[src/rtl/midi_pkg.sv]
// midi_pkg: constants, parser state type and helpers shared by the MIDI note
// controller.
//   - Status nibble constants for the channel-voice messages.
//   - Byte class thresholds (real-time, system common).
//   - Controller numbers that silence the voice.
//   - Parser state enum and the data-length helper.
package midi_pkg;

  // Channel-voice status nibbles (status byte bits [7:4]).
  localparam logic [3:0] NOTE_OFF = 4'h8;
  localparam logic [3:0] NOTE_ON  = 4'h9;
  localparam logic [3:0] POLY_AT  = 4'hA;
  localparam logic [3:0] CC       = 4'hB;
  localparam logic [3:0] PROG     = 4'hC;
  localparam logic [3:0] CH_AT    = 4'hD;
  localparam logic [3:0] PITCH    = 4'hE;

  // Bytes at or above RT_MIN are real-time and transparent to the parser.
  localparam logic [7:0] RT_MIN   = 8'hF8;
  // Bytes from SYS_MIN up to RT_MIN-1 are system common / SysEx.
  localparam logic [7:0] SYS_MIN  = 8'hF0;

  // Controller numbers that release the sounding note.
  localparam logic [6:0] CC_ALL_SOUND_OFF = 7'd120;
  localparam logic [6:0] CC_ALL_NOTES_OFF = 7'd123;

  // IDLE: no running status; WAIT_D1: status held, expecting data byte 1;
  // WAIT_D2: data byte 1 captured, expecting data byte 2.
  typedef enum logic [1:0] {
    IDLE    = 2'd0,
    WAIT_D1 = 2'd1,
    WAIT_D2 = 2'd2
  } parse_state_t;

  // Number of data bytes that follow a channel status byte.
  function automatic logic [1:0] data_len(input logic [3:0] nib);
    logic [1:0] len;
    case (nib)
      PROG, CH_AT: len = 2'd1;
      default:     len = 2'd2;
    endcase
    return len;
  endfunction

endpackage

[src/rtl/midi_note_ctrl.sv]
// midi_note_ctrl: turns a MIDI byte stream into monophonic, last-note-priority
// note events for the envelope, oscillator and amplitude stages.
// Parameters:
//   CHANNEL  channel (0..15) accepted when OMNI = 0
//   OMNI     1 = accept channel messages on every channel
// Ports:
//   clk48m    in   system clock
//   rst       in   asynchronous, active-high reset
//   rx_data   in   8-bit received byte, qualified by rx_valid
//   rx_valid  in   one-cycle strobe per received byte
//   trigger   out  one-cycle pulse on note start / retrigger
//   dehold    out  one-cycle pulse on release of the sounding note
//   gate      out  high while a note is held
//   note      out  current note number
//   velocity  out  velocity of the current note
module midi_note_ctrl
  import midi_pkg::*;
#(
  parameter logic [3:0] CHANNEL = 4'd0,
  parameter logic       OMNI    = 1'b0
) (
  input  logic       clk48m,
  input  logic       rst,
  input  logic [7:0] rx_data,
  input  logic       rx_valid,
  output logic       trigger,
  output logic       dehold,
  output logic       gate,
  output logic [6:0] note,
  output logic [6:0] velocity
);

  parse_state_t state;
  logic [7:0]   status;
  logic [6:0]   d1;

  logic         ch_ok;
  logic         msg_done;
  logic         note_start;
  logic         note_release;
  logic [3:0]   nib;
  logic [6:0]   d2;

  // Decode the message being completed by the current byte into note actions.
  // Only two-byte messages ever affect the outputs, so completion is only
  // tracked in WAIT_D2; one-byte messages are consumed silently by the parser.
  always_comb begin
    nib          = status[7:4];
    d2           = rx_data[6:0];
    ch_ok        = OMNI || (status[3:0] == CHANNEL);
    msg_done     = rx_valid && !rx_data[7] && (state == WAIT_D2) && ch_ok;
    note_start   = 1'b0;
    note_release = 1'b0;
    if (msg_done) begin
      if ((nib == NOTE_ON) && (d2 != 7'd0)) begin
        note_start = 1'b1;
      end else if (((nib == NOTE_ON) || (nib == NOTE_OFF)) && gate && (d1 == note)) begin
        // Release only the note that is actually sounding (last-note priority).
        note_release = 1'b1;
      end else if ((nib == CC) && gate &&
                   ((d1 == CC_ALL_NOTES_OFF) || (d1 == CC_ALL_SOUND_OFF))) begin
        note_release = 1'b1;
      end else begin
        note_start   = 1'b0;
        note_release = 1'b0;
      end
    end else begin
      note_start   = 1'b0;
      note_release = 1'b0;
    end
  end

  // Parser state, running status, captured data and registered note outputs.
  always_ff @(posedge clk48m or posedge rst) begin
    if (rst) begin
      state    <= IDLE;
      status   <= 8'h00;
      d1       <= 7'd0;
      trigger  <= 1'b0;
      dehold   <= 1'b0;
      gate     <= 1'b0;
      note     <= 7'd0;
      velocity <= 7'd0;
    end else begin
      trigger <= note_start;
      dehold  <= note_release;
      if (note_start) begin
        gate     <= 1'b1;
        note     <= d1;
        velocity <= d2;
      end else if (note_release) begin
        gate <= 1'b0;
      end else begin
        gate <= gate;
      end

      if (rx_valid) begin
        if (rx_data >= RT_MIN) begin
          // Real-time bytes pass through without disturbing a message.
          state <= state;
        end else if (rx_data >= SYS_MIN) begin
          // System common drops running status; later data is discarded.
          state <= IDLE;
        end else if (rx_data[7]) begin
          status <= rx_data;
          state  <= WAIT_D1;
        end else begin
          case (state)
            IDLE: state <= IDLE;
            WAIT_D1: begin
              if (data_len(status[7:4]) == 2'd2) begin
                d1    <= rx_data[6:0];
                state <= WAIT_D2;
              end else begin
                state <= WAIT_D1;
              end
            end
            WAIT_D2: state <= WAIT_D1;
            default: state <= IDLE;
          endcase
        end
      end else begin
        state <= state;
      end
    end
  end

endmodule
[config.mk]
export PLATFORM = ihp-sg13g2
export DESIGN_NAME = midi_note_ctrl
export DESIGN_NICKNAME = d
export VERILOG_FILES = /design/src/rtl/midi_pkg.sv /design/src/rtl/midi_note_ctrl.sv
export SDC_FILE = /design/constraint.sdc
export NUM_CORES = 1
export LEC_CHECK = 0
export BUFFER_PORTS_ARGS = -buffer_cell sg13g2_buf_2
export CAP_MARGIN = 20
export CORE_MARGIN = 20
export CORE_UTILIZATION = 55
export DETAILED_ROUTE_END_ITERATION = 16
export PLACE_DENSITY = 0.81
export SLEW_MARGIN = 20
export SYNTH_ARGS = -nofsm -noshare
export SYNTH_HDL_FRONTEND = slang
export SYNTH_SLANG_ARGS = --single-unit
[constraint.sdc]
create_clock -name clk48m -period 1.2 [get_ports clk48m]
set_input_delay 0.06 -clock clk48m [delete_from_list [all_inputs] [get_ports clk48m]]
set_output_delay 0.06 -clock clk48m [all_outputs]
set_load 0.005 [all_outputs]
# [Word-level counts from Yosys, hierarchy flattened]
# Index checks and enable logic that the tools add are counted.
[word_totals] in_bits=11 wordCells=60 ff_bits=34 output_inout_bits=17
[op_classes] n_eq_ne=11 bitwise_logic=3 muxes=18 reduce_logical=18 order_cmp=2
[op_table] cell="4-bit == test (second input constant)" count=5
[op_table] cell="2-bit 2-to-1 mux" count=9
[op_table] cell="8-bit >= comparator (second input constant)" count=2
[op_table] cell="7-bit == test (second input constant)" count=2
[op_table] cell="1-bit logical AND" count=8
[op_table] cell="1-bit 2-to-1 mux" count=8
[op_table] cell="7-bit == test" count=1
[op_table] cell="7-bit nonzero test" count=1
[op_table] cell="6-bit AND reduction" count=1
[op_table] cell="2-bit == test (second input constant)" count=2
[op_table] cell="4-bit zero test" count=1
[op_table] cell="2-bit case mux with 2 select lines" count=1
[op_table] cell="4-bit AND reduction" count=1
[op_table] cell="1-bit NOT" count=3
[op_table] cell="2-bit by 1-bit == test with 1-bit output (second input constant)" count=1
[op_table] cell="1-bit logical OR" count=2
[op_table] cell="2-bit AND reduction" count=1
[op_table] cell="2-bit nonzero test" count=1
[op_table] cell="2-bit OR reduction" count=1
[op_table] cell="1-bit zero test" count=1

# [Logic depth before layout (Yosys ltp)]
# Gate-level depths: netlist of run 1.
[logic_depth] ltp_word=13 ltp_mapped=7

# [Least setup slack after synthesis of run 1]
# OpenSTA, ideal clock, no wires.
[synth_path] path_type="register to register" from="register status[1]" to="register note[0]" path_buffers=2 period_less_slack_ns=0.969 setup_ns=0.118 arrival_ns=0.851 required_ns=1.082 path_stages_with_launch=7 setup_slack_ns=0.231 cell_sequence="dfrbpq_1 nor4_2 nand3_1 or2_1 buf_8 buf_16 mux2_1"
[synth_via] elab_chain_len=3
[synth_lines] element="from (decl)" line_no="midi_note_ctrl.sv:34" text="logic [7:0] status;"
[synth_lines] element="from (signal assigned)" line_no="midi_note_ctrl.sv:105" text="status <= rx_data;"
[synth_lines] element="4-bit zero test" line_no="midi_note_ctrl.sv:50" text="ch_ok = OMNI || (status[3:0] == CHANNEL);"
[synth_lines] element="1-bit logical AND" line_no="midi_note_ctrl.sv:51" text="msg_done = rx_valid && !rx_data[7] && (state == WAIT_D2) && ch_ok;"
[synth_lines] element="1-bit 2-to-1 mux" line_no="midi_note_ctrl.sv:54" text="if (msg_done) begin"
[synth_lines] element="to (signal assigned)" line_no="midi_note_ctrl.sv:82" text="note <= 7'd0;"
[synth_lines] element="to (signal assigned)" line_no="midi_note_ctrl.sv:89" text="note <= d1;"
[synth_lines] element="to (decl)" line_no="midi_note_ctrl.sv:29" text="output logic [6:0] note,"
# No other way between the ends.
# A chain may end at the register's enable or synchronous reset.

# [Worst setup path in the final report of run 1]
[layout_path] from="register state[1]" to="register note[6]"
[layout_via] elab_chain_len=4
[layout_lines] element="from (decl)" line_no="midi_note_ctrl.sv:33" text="parse_state_t state;"
[layout_lines] element="from (signal assigned)" line_no="midi_note_ctrl.sv:100" text="state <= state;"
[layout_lines] element="from (signal assigned)" line_no="midi_note_ctrl.sv:123" text="state <= state;"
[layout_lines] element="2-bit == test" line_no="midi_note_ctrl.sv:51"
[layout_lines] element="1-bit logical AND (2 in a row)" line_no="midi_note_ctrl.sv:51"
[layout_lines] element="1-bit 2-to-1 mux" line_no="midi_note_ctrl.sv:54"
# No other way between the ends.

==> impl_metrics.sql, run 1 <==
INSERT INTO impl_metrics (metric_group, metric, value, unit) VALUES
('run_status', 'status', 'finished clean', ''),
('layout', 'area_growth_syn_to_layout', '14.5', '%'),
('sta', 'f_max', '900', 'MHz'),
('die', 'dieArea', '12300', 'um2'),
('sta', 'final.period_utilization', '92.6', '%'),
('critical_path', 'regToRegEndpoint', 'note[6]$_DFFE_PP0P_', ''),
('detailed_routing', 'dr_wl_metal3', '1.86', 'mm'),
('critical_path', 'crit_path_max_fanout', '6', ''),
('layout', 'final_net_count', '169', ''),
('clock_network', 'clk_path_buf_depth', '2', ''),
('detailed_routing', 'metal4_wirelength', '115', 'um'),
('die', 'tap-cell-count', '0', ''),
('detailed_routing', 'dr.pass1.iters', '4', ''),
('logic_synthesis', 'synth_cell_types', '24', ''),
('power_and_ir_drop', 'powerDensity', '832', 'nW/um2'),
('critical_path', 'cp.arrival', '1.21', 'ns'),
('hold_path', 'hold_path.startpoint', 'rx_data[3]', ''),
('clock_network', 'tritoncts_clock_tree', 'done', ''),
('critical_path', 'worst_path_buf_inv', '1', ''),
('logic_synthesis', 'synth_seq_area_share', '60.4', '%'),
('critical_path', 'worstSetupEndpointType', 'flip-flop', ''),
('critical_path', 'crit_path_max_incr_delay', '0.22', 'ns'),
('clock_network', 'post-cts-setup-buffers', '0', ''),
('logic_synthesis', 'synthXorXnorAreaFrac', '4.21', '%'),
('logic_synthesis', 'synthSimpleGateAreaFrac', '11.0', '%'),
('placement', 'place_congestion', '0.511', ''),
('critical_path', 'rr_worst_depth', '5', ''),
('critical_path', 'timing.setup.critical_path_class', 'reg2reg', ''),
('clock_network', 'post_cts_resized', '0', ''),
('hold_path', 'min_path_type', 'in2reg', ''),
('grt', 'gr-total-overflow', '0', ''),
('die', 'rows', '18', ''),
('layout', 'most_common_cell_after_layout_fill_and_taps_aside', 'sg13g2_dfrbpq_1', ''),
('sta', 'number_of_max_fanout_violations_in_the_final_report', '0', ''),
('placement', 'place.detailed.hpwl', '3.44', 'mm'),
('logic_synthesis', 'combinational_family_with_the_most_area_after_synthesis', 'multiplexers', ''),
('logic_synthesis', 'synthesis.area', '2760', 'um2'),
('placement', 'placement.io_buffers', '27', ''),
('critical_path', 'timing.critical_path.max_delay_family', 'simple AND/OR/NAND/NOR gates', ''),
('clock_network', 'clk-insertion-delay-late', '0.22', 'ns'),
('detailed_routing', 'wl_metal2', '2.41', 'mm'),
('clock_network', 'cts.sink_count', '34', ''),
('sta', 'final-setup-viol-count', '0', ''),
('sta', 'tightest_slew', '0.227', 'ns'),
('logic_synthesis', 'syn_nets', '127', ''),
('critical_path', 'cpMaxStageDelayCell', 'sg13g2_or2_2', ''),
('layout', 'layout.cells.most_common_list', 'sg13g2_dfrbpq_1 (34), sg13g2_buf_2 (32), sg13g2_mux2_1 (19)', ''),
('grt', 'first_pass_grt_wire_length', '7.03', 'mm'),
('detailed_routing', 'drtIter0Drc', '26', ''),
('logic_synthesis', 'netlist.top_cell.by_area', 'sg13g2_dfrbpq_1', ''),
('logic_synthesis', 'netlist.area_leader.share', '60.4', '%'),
('sta', 'slew_viol_final', '0', ''),
('detailed_routing', 'drt-wirelength-per-cell', '27.1', 'um'),
('hold_path', 'worst_hold_path.num_cells', '2', ''),
('power_and_ir_drop', 'ir_worst_vdd', '0.00794', 'V'),
('die', 'core_region_area', '4800', 'um2'),
('clock_network', 'cts_hold_buffers', '0', ''),
('logic_synthesis', 'yosys-mux-area-fraction', '17.6', '%'),
('layout', 'final_layout_size_suffix_gt1_share', '33.3', '%'),
('grt', 'grt_pass1_vias', '1054', ''),
('sta', 'hold-worst-slack', '0.0556', 'ns'),
('logic_synthesis', 'yosysWarningCount', '1', ''),
('die', 'num_io_pins', '28', ''),
('sta', 'finalClockSkew', '0.00292', 'ns'),
('clock_network', 'clkTransAtPathRegs', '0.04', 'ns'),
('logic_synthesis', 'syn_area_per_cell', '23.8', 'um2'),
('layout', 'n_antenna_cell', '0', ''),
('grt', 'grt_max_degree', '9', ''),
('critical_path', 'reg2reg_from', 'state[1]$_DFFE_PP0P_', ''),
('flow_run', 'maxCapViolCount', '0', ''),
('logic_synthesis', 'synth_compound_gate_area_share', '2.63', '%');
-- per-stage QoR --
step	setup slack [ns]	cell area (um2)	util, %	cells	total power, W
6_report	0.0889	3160	65.8	162	0.00263
5_1_grt	0.00891	3160	65.8	162	0.00273
4_1_cts	0.0702	3160	65.8	162	0.00265
3_5_place_dp	0.0808	2990	62.4	147	0.00210
3_3_place_gp	0.133	2990	62.4	147	0.00209
2_1_floorplan	0.231	2760	-	116	0.00201
-- final cells by class --
cell class,instances,area (um2)
fill,237,1640
sequential,34,1670
multi-input combinational,72,978
inverter,6,32.7
clock inverter,6,32.7
clock buffer,9,131
timing repair buffer,35,319
-- synth_stat cells, drive strengths merged --
library cell and instances:
nor2 3, nand2b 2, nand3 4, nor4 3, dfrbpq 34, nand4 4
nor2b 2, buf 4, or4 1, a21oi 2, nand2 6, xor2 7
o21ai 6, or2 1, inv 6, xnor2 1, nand3b 2, mux2 26
nor3 2
-- sequential cells by signal, indices dropped and copies added (netlist names) --
signal	cells
trigger	1
note	7
velocity	7
status	8
dehold	1
state	2
gate	1
d1	7
-- where the power goes --
group	internal [W]	switching, W
sequential	0.00172	0.000107
clock	0.000289	0.000253
combinational	0.000157	0.000101
-- layer usage --
layer	up-vias	part of all wire (%)	track usage [%]
Metal1	520	-	-
Metal2	444	55	14.7
Metal3	29	42	8.30
Metal4	0	2.6	0
Metal5	-	0	0
-- worst max path at each step --
stage                               start             endpoint  slack (ns)  depth (start not counted)
floorplan           status[1]$_DFFE_PP0P_  note[0]$_DFFE_PP0P_        0.23                          6
global placement    status[1]$_DFFE_PP0P_  note[1]$_DFFE_PP0P_        0.13                          5
detailed placement  status[1]$_DFFE_PP0P_  note[2]$_DFFE_PP0P_        0.08                          5
CTS                 status[1]$_DFFE_PP0P_  note[6]$_DFFE_PP0P_        0.07                          5
global route         state[1]$_DFFE_PP0P_  note[2]$_DFFE_PP0P_       0.009                          5
finish               state[1]$_DFFE_PP0P_  note[6]$_DFFE_PP0P_        0.09                          5
-- cells by family after synthesis --
kind of cell,count (synthesis)
DFF,34
buffers and inverters,10
xor gates and xnor gates,8
AOI/OAI and AO/OA,8
muxes,26
and+or+nand+nor,30
-- worst reg2reg max path, stage by stage, from the launching register on --
cell and delay, ns:
sg13g2_dfrbpq_1 0.20, sg13g2_nor2b_2 0.13, sg13g2_nand3_1 0.15, sg13g2_or2_2 0.22, sg13g2_buf_1 0.13, sg13g2_mux2_2 0.16
(Power assumes the default switching activity.)
==> inputs of run 2 (changes only) <==
--- a/config.mk
+++ b/config.mk
@@ -5,12 +5,13 @@
 export SDC_FILE = /design/constraint.sdc
 export NUM_CORES = 1
 export LEC_CHECK = 0
+export ABC_AREA = 1
 export BUFFER_PORTS_ARGS = -buffer_cell sg13g2_buf_2
 export CAP_MARGIN = 20
 export CORE_MARGIN = 20
-export CORE_UTILIZATION = 55
+export CORE_UTILIZATION = 45
 export DETAILED_ROUTE_END_ITERATION = 16
-export PLACE_DENSITY = 0.81
+export PLACE_DENSITY = 0.7
 export SLEW_MARGIN = 20
 export SYNTH_ARGS = -nofsm -noshare
 export SYNTH_HDL_FRONTEND = slang
==> constraint.sdc (replaced) <==
create_clock -name clk48m -period 1 [get_ports clk48m]
set_input_delay 0.05 -clock clk48m [delete_from_list [all_inputs] [get_ports clk48m]]
set_output_delay 0.05 -clock clk48m [all_outputs]
set_load 0.005 [all_outputs]
==> impl_metrics.sql, run 2 <==
INSERT INTO impl_metrics (metric_group, metric, value, unit) VALUES
('logic_synthesis', 'synth.ff_latch_count', '34', ''),
('clock_network', 'cts.sink_count', '34', ''),
('detailed_routing', 'via_per_inst', '5.66', ''),
('logic_synthesis', 'syn_area_per_cell', '16.6', 'um2'),
('placement', 'place.detailed.hpwl', '4.10', 'mm'),
('layout', 'layout.cells.most_common_list', 'sg13g2_nand2_1 (34), sg13g2_dfrbpq_1 (32), sg13g2_buf_2 (32)', ''),
('placement', 'placement.io_buffers', '27', ''),
('critical_path', 'crit_path_max_incr_delay', '0.19', 'ns'),
('sta', 'finalClockSkew', '0.00562', 'ns'),
('detailed_routing', 'drc', '0', ''),
('critical_path', 'timing.critical_path.required', '1.09', 'ns'),
('sta', 'final-setup-viol-count', '0', ''),
('die', 'tap-cell-count', '0', ''),
('power_and_ir_drop', 'ir_worst_vdd', '0.00589', 'V'),
('critical_path', 'worst_path_buf_inv', '3', ''),
('power_and_ir_drop', 'leakage_power_of_the_design', '178', 'nW'),
('detailed_routing', 'postRouteWirelength', '5.35', 'mm'),
('sta', 'maxSlewHeadroom', '88.8', '%'),
('sta', 'slew_viol_final', '0', ''),
('grt', 'first_pass_grt_wire_length', '8.52', 'mm'),
('sta', 'f_max', '1020', 'MHz'),
('layout', 'largest_reg_flops', '8', ''),
('die', 'die_height', '120', 'um'),
('clock_network', 'clock_tree_root_buffer_cell', 'sg13g2_buf_4', ''),
('sta', 'final.setup.worst_slack', '0.0198', 'ns'),
('power_and_ir_drop', 'powerDensity', '911', 'nW/um2'),
('die', 'die_width', '120', 'um'),
('logic_synthesis', 'primary_flip_flop_cell_chosen_by_synthesis_mapping', 'sg13g2_dfrbpq_1', ''),
('layout', 'fillerInstances', '346', ''),
('layout', 'layout.cell_area.non_filler', '3450', 'um2'),
('sta', 'grt_setup_unrepaired', 'yes', ''),
('clock_network', 'tritoncts_clock_tree', 'done', ''),
('die', 'num_io_pins', '28', ''),
('clock_network', 'numCtsBuffers', '9', ''),
('critical_path', 'crit_path_max_fanout', '5', ''),
('critical_path', 'critical_path.cell_chain', 'inv_2 -> nand2_2 -> nor2_2 -> and2_1 -> nand2_2 -> buf_2 -> buf_1 -> o21ai_1', ''),
('hold_path', 'min_path_type', 'in2reg', ''),
('sta', 'final.period_utilization', '98.0', '%'),
('layout', 'n_antenna_cell', '0', ''),
('die', 'core_region_area', '6060', 'um2'),
('sta', 'final.setup.tns', '0', 'ns'),
('detailed_routing', 'dr.pass1.iters', '4', ''),
('critical_path', 'cp-start-kind', 'flip-flop', ''),
('power_and_ir_drop', 'p_sw_share', '19.7', '%'),
('logic_synthesis', 'yosysWarningCount', '1', ''),
('layout', 'max_flop_register', 'status', ''),
('layout', 'layout.cells.non_filler', '232', ''),
('logic_synthesis', 'syn_nets', '186', ''),
('placement', 'dpl_worst_slack', '-0.0126', 'ns'),
('flow_run', 'maxCapViolCount', '0', ''),
('grt', 'antenna_found_initial', '0', ''),
('grt', 'gr-total-overflow', '0', ''),
('detailed_routing', 'detail-route-antenna-nets', '0', ''),
('detailed_routing', 'drt-wirelength-per-cell', '23.1', 'um'),
('detailed_routing', 'vias', '1314', ''),
('clock_network', 'cts.htree.levels', '3', ''),
('logic_synthesis', 'synth_seq_area_share', '57.2', '%'),
('critical_path', 'r2r_setup_slack', '0.02', 'ns'),
('layout', 'area_growth_syn_to_layout', '18.6', '%'),
('sta', 'tightest_slew', '0.281', 'ns'),
('power_and_ir_drop', 'seqPwrFrac', '67.3', '%'),
('logic_synthesis', 'synthesis.area', '2910', 'um2'),
('layout', 'final_layout_size_suffix_gt1_share', '28.9', '%'),
('layout', 'final_net_count', '239', ''),
('power_and_ir_drop', 'share_comb_of_total_power', '11.1', '%'),
('run_status', 'status', 'finished clean', ''),
('placement', 'number_of_placed_cells_counting_well_taps', '214', ''),
('clock_network', 'clk-insertion-delay-late', '0.22', 'ns'),
('die', 'rows', '20', ''),
('clock_network', 'clkTransAtPathRegs', '0.04', 'ns'),
('placement', 'post_dp_cell_area', '3220', 'um2'),
('critical_path', 'most_repeated_library_cell_on_the_critical_path', 'sg13g2_nand2_2', ''),
('logic_synthesis', 'post_synth_inst_count', '175', ''),
('logic_synthesis', 'synth_cell_types', '19', ''),
('logic_synthesis', 'post_synth_main_area_contributors', 'sg13g2_dfrbpq_1 (57%), sg13g2_nand2_1 (9.2%), sg13g2_o21ai_1 (8.1%)', ''),
('die', 'dieArea', '14500', 'um2'),
('logic_synthesis', 'netlist.top_cell.by_area', 'sg13g2_dfrbpq_1', ''),
('power_and_ir_drop', 'power.share.clock', '21.6', '%'),
('grt', 'grt_max_degree', '9', ''),
('logic_synthesis', 'netlist.area_leader.share', '57.2', '%'),
('critical_path', 'cp.arrival', '1.07', 'ns'),
('power_and_ir_drop', 'switching_power_total', '0.000620', 'W'),
('power_and_ir_drop', 'power.internal', '0.00253', 'W'),
('logic_synthesis', 'synth.top_cells.by_count', 'sg13g2_nand2_1 (37), sg13g2_dfrbpq_1 (34), sg13g2_o21ai_1 (26)', ''),
('critical_path', 'timing.setup.critical_path_class', 'reg2reg', ''),
('die', 'start_util', '48.0', '%'),
('critical_path', 'timing.critical_path.max_delay_family', 'simple AND/OR/NAND/NOR gates', ''),
('grt', 'grt_pass1_vias', '1322', ''),
('sta', 'layout_min_cycle_time', '0.980', 'ns'),
('clock_network', 'clk_path_buf_depth', '2', ''),
('sta', 'timing.final.hold_violations', '0', ''),
('logic_synthesis', 'top_count_cell_post_synth', 'sg13g2_nand2_1', ''),
('critical_path', 'worstSetupEndpointType', 'flip-flop', ''),
('detailed_routing', 'drtIter0Drc', '49', ''),
('critical_path', 'cpMaxStageDelayCell', 'sg13g2_dfrbpq_1', ''),
('sta', 'hold-worst-slack', '0.0250', 'ns'),
('grt', 'grt_usage', '5.57', '%'),
('placement', 'place_congestion', '0.494', ''),
('sta', 'number_of_max_fanout_violations_in_the_final_report', '0', ''),
('layout', 'most_common_cell_after_layout_fill_and_taps_aside', 'sg13g2_nand2_1', '');
[run 2: cell types whose count changed after synthesis, moves of 7 or more]
cell / previous run / this run
sg13g2_nor2_1: 2 / 12
sg13g2_mux2_2: 7 / 0
sg13g2_xor2_1: 7 / 0
sg13g2_inv_2: 0 / 7
sg13g2_nand2_1: 6 / 37
sg13g2_mux2_1: 19 / 0
sg13g2_inv_1: 6 / 17
sg13g2_o21ai_1: 6 / 26
[run 2: metrics by stage]
step,utilization (%),power (W)
finish,57.0,0.00315
global route,57.0,0.00329
CTS,56.1,0.00315
detailed placement,53.1,0.00247
global placement,53.1,0.00246
floorplan,-,0.00236
[run 2: worst paths after layout]
| path | startpoint | cells after the start | to |
|---|---|---|---|
| min in group asynchronous | rst | 2 | velocity[2]$_DFFE_PP0P_ |
| min | rx_data[3] | 3 | status[3]$_DFFE_PP0P_ |
| min reg2reg | velocity[0]$_DFFE_PP0P_ | 2 | velocity[0]$_DFFE_PP0P_ |
| max in group asynchronous | rst | 3 | d1[5]$_DFFE_PP0P_ |
| max | state[0]$_DFFE_PP0P_ | 8 | note[3]$_DFFE_PP0P_ |
| max reg2reg | state[0]$_DFFE_PP0P_ | 8 | note[3]$_DFFE_PP0P_ |
[run 2: routing by layer]
layer / GRT usage [%] / wire length (um)
Metal4: 0 / 47
Metal2: 14.5 / 3040
Metal5: 0 / 0
Metal3: 8.49 / 2270
[run 2: repair_timing]
action                                  CTS  global route
gates resized for setup                   0            10
endpoints found under the hold margin     1             0
pin swaps                                 0             1
hold buffers                              1             0
setup buffers                             0             3
endpoints found under the setup margin    6            22
[run 2: cells by family (layout without fill, tap and decap cells)]
kind of cell | Yosys count | after routing | share of synthesized area (%)
AND/OR/NAND/NOR | 71 | 71 | 20.9
buffers and inverters | 32 | 89 | 8.67
AO/OA/AOI/OAI | 31 | 31 | 9.66
flip-flops | 34 | 34 | 57.2
XOR/XNOR | 7 | 7 | 3.49
[run 2: area by class of cell]
type,count,area [um2],share of cell area [%]
Sequential cell,34,1670,48.3
Multi-Input combinational cell,109,1010,29.2
Timing Repair Buffer,48,448,13.0
Inverter,26,165,4.78
Clock buffer,9,131,3.78
Clock inverter,6,32.7,0.946
[run 2: worst register-to-register path: cells and delay by family (launching register included)]
kind | cells | stage delay, ns
simple gates | 4 | 0.35
buf+inv | 3 | 0.24
flops | 1 | 0.19
compound gates | 1 | 0.08
[run 2: power groups by stage]
stage | sequential, W | clock (W) | combinational (W)
after floorplan | 0.00211 | 0 | 0.000248
after global placement | 0.00213 | 0 | 0.000325
after detailed placement | 0.00214 | 0 | 0.000335
after CTS | 0.00212 | 0.000696 | 0.000340
after global routing | 0.00213 | 0.000761 | 0.000394
final | 0.00212 | 0.000680 | 0.000348
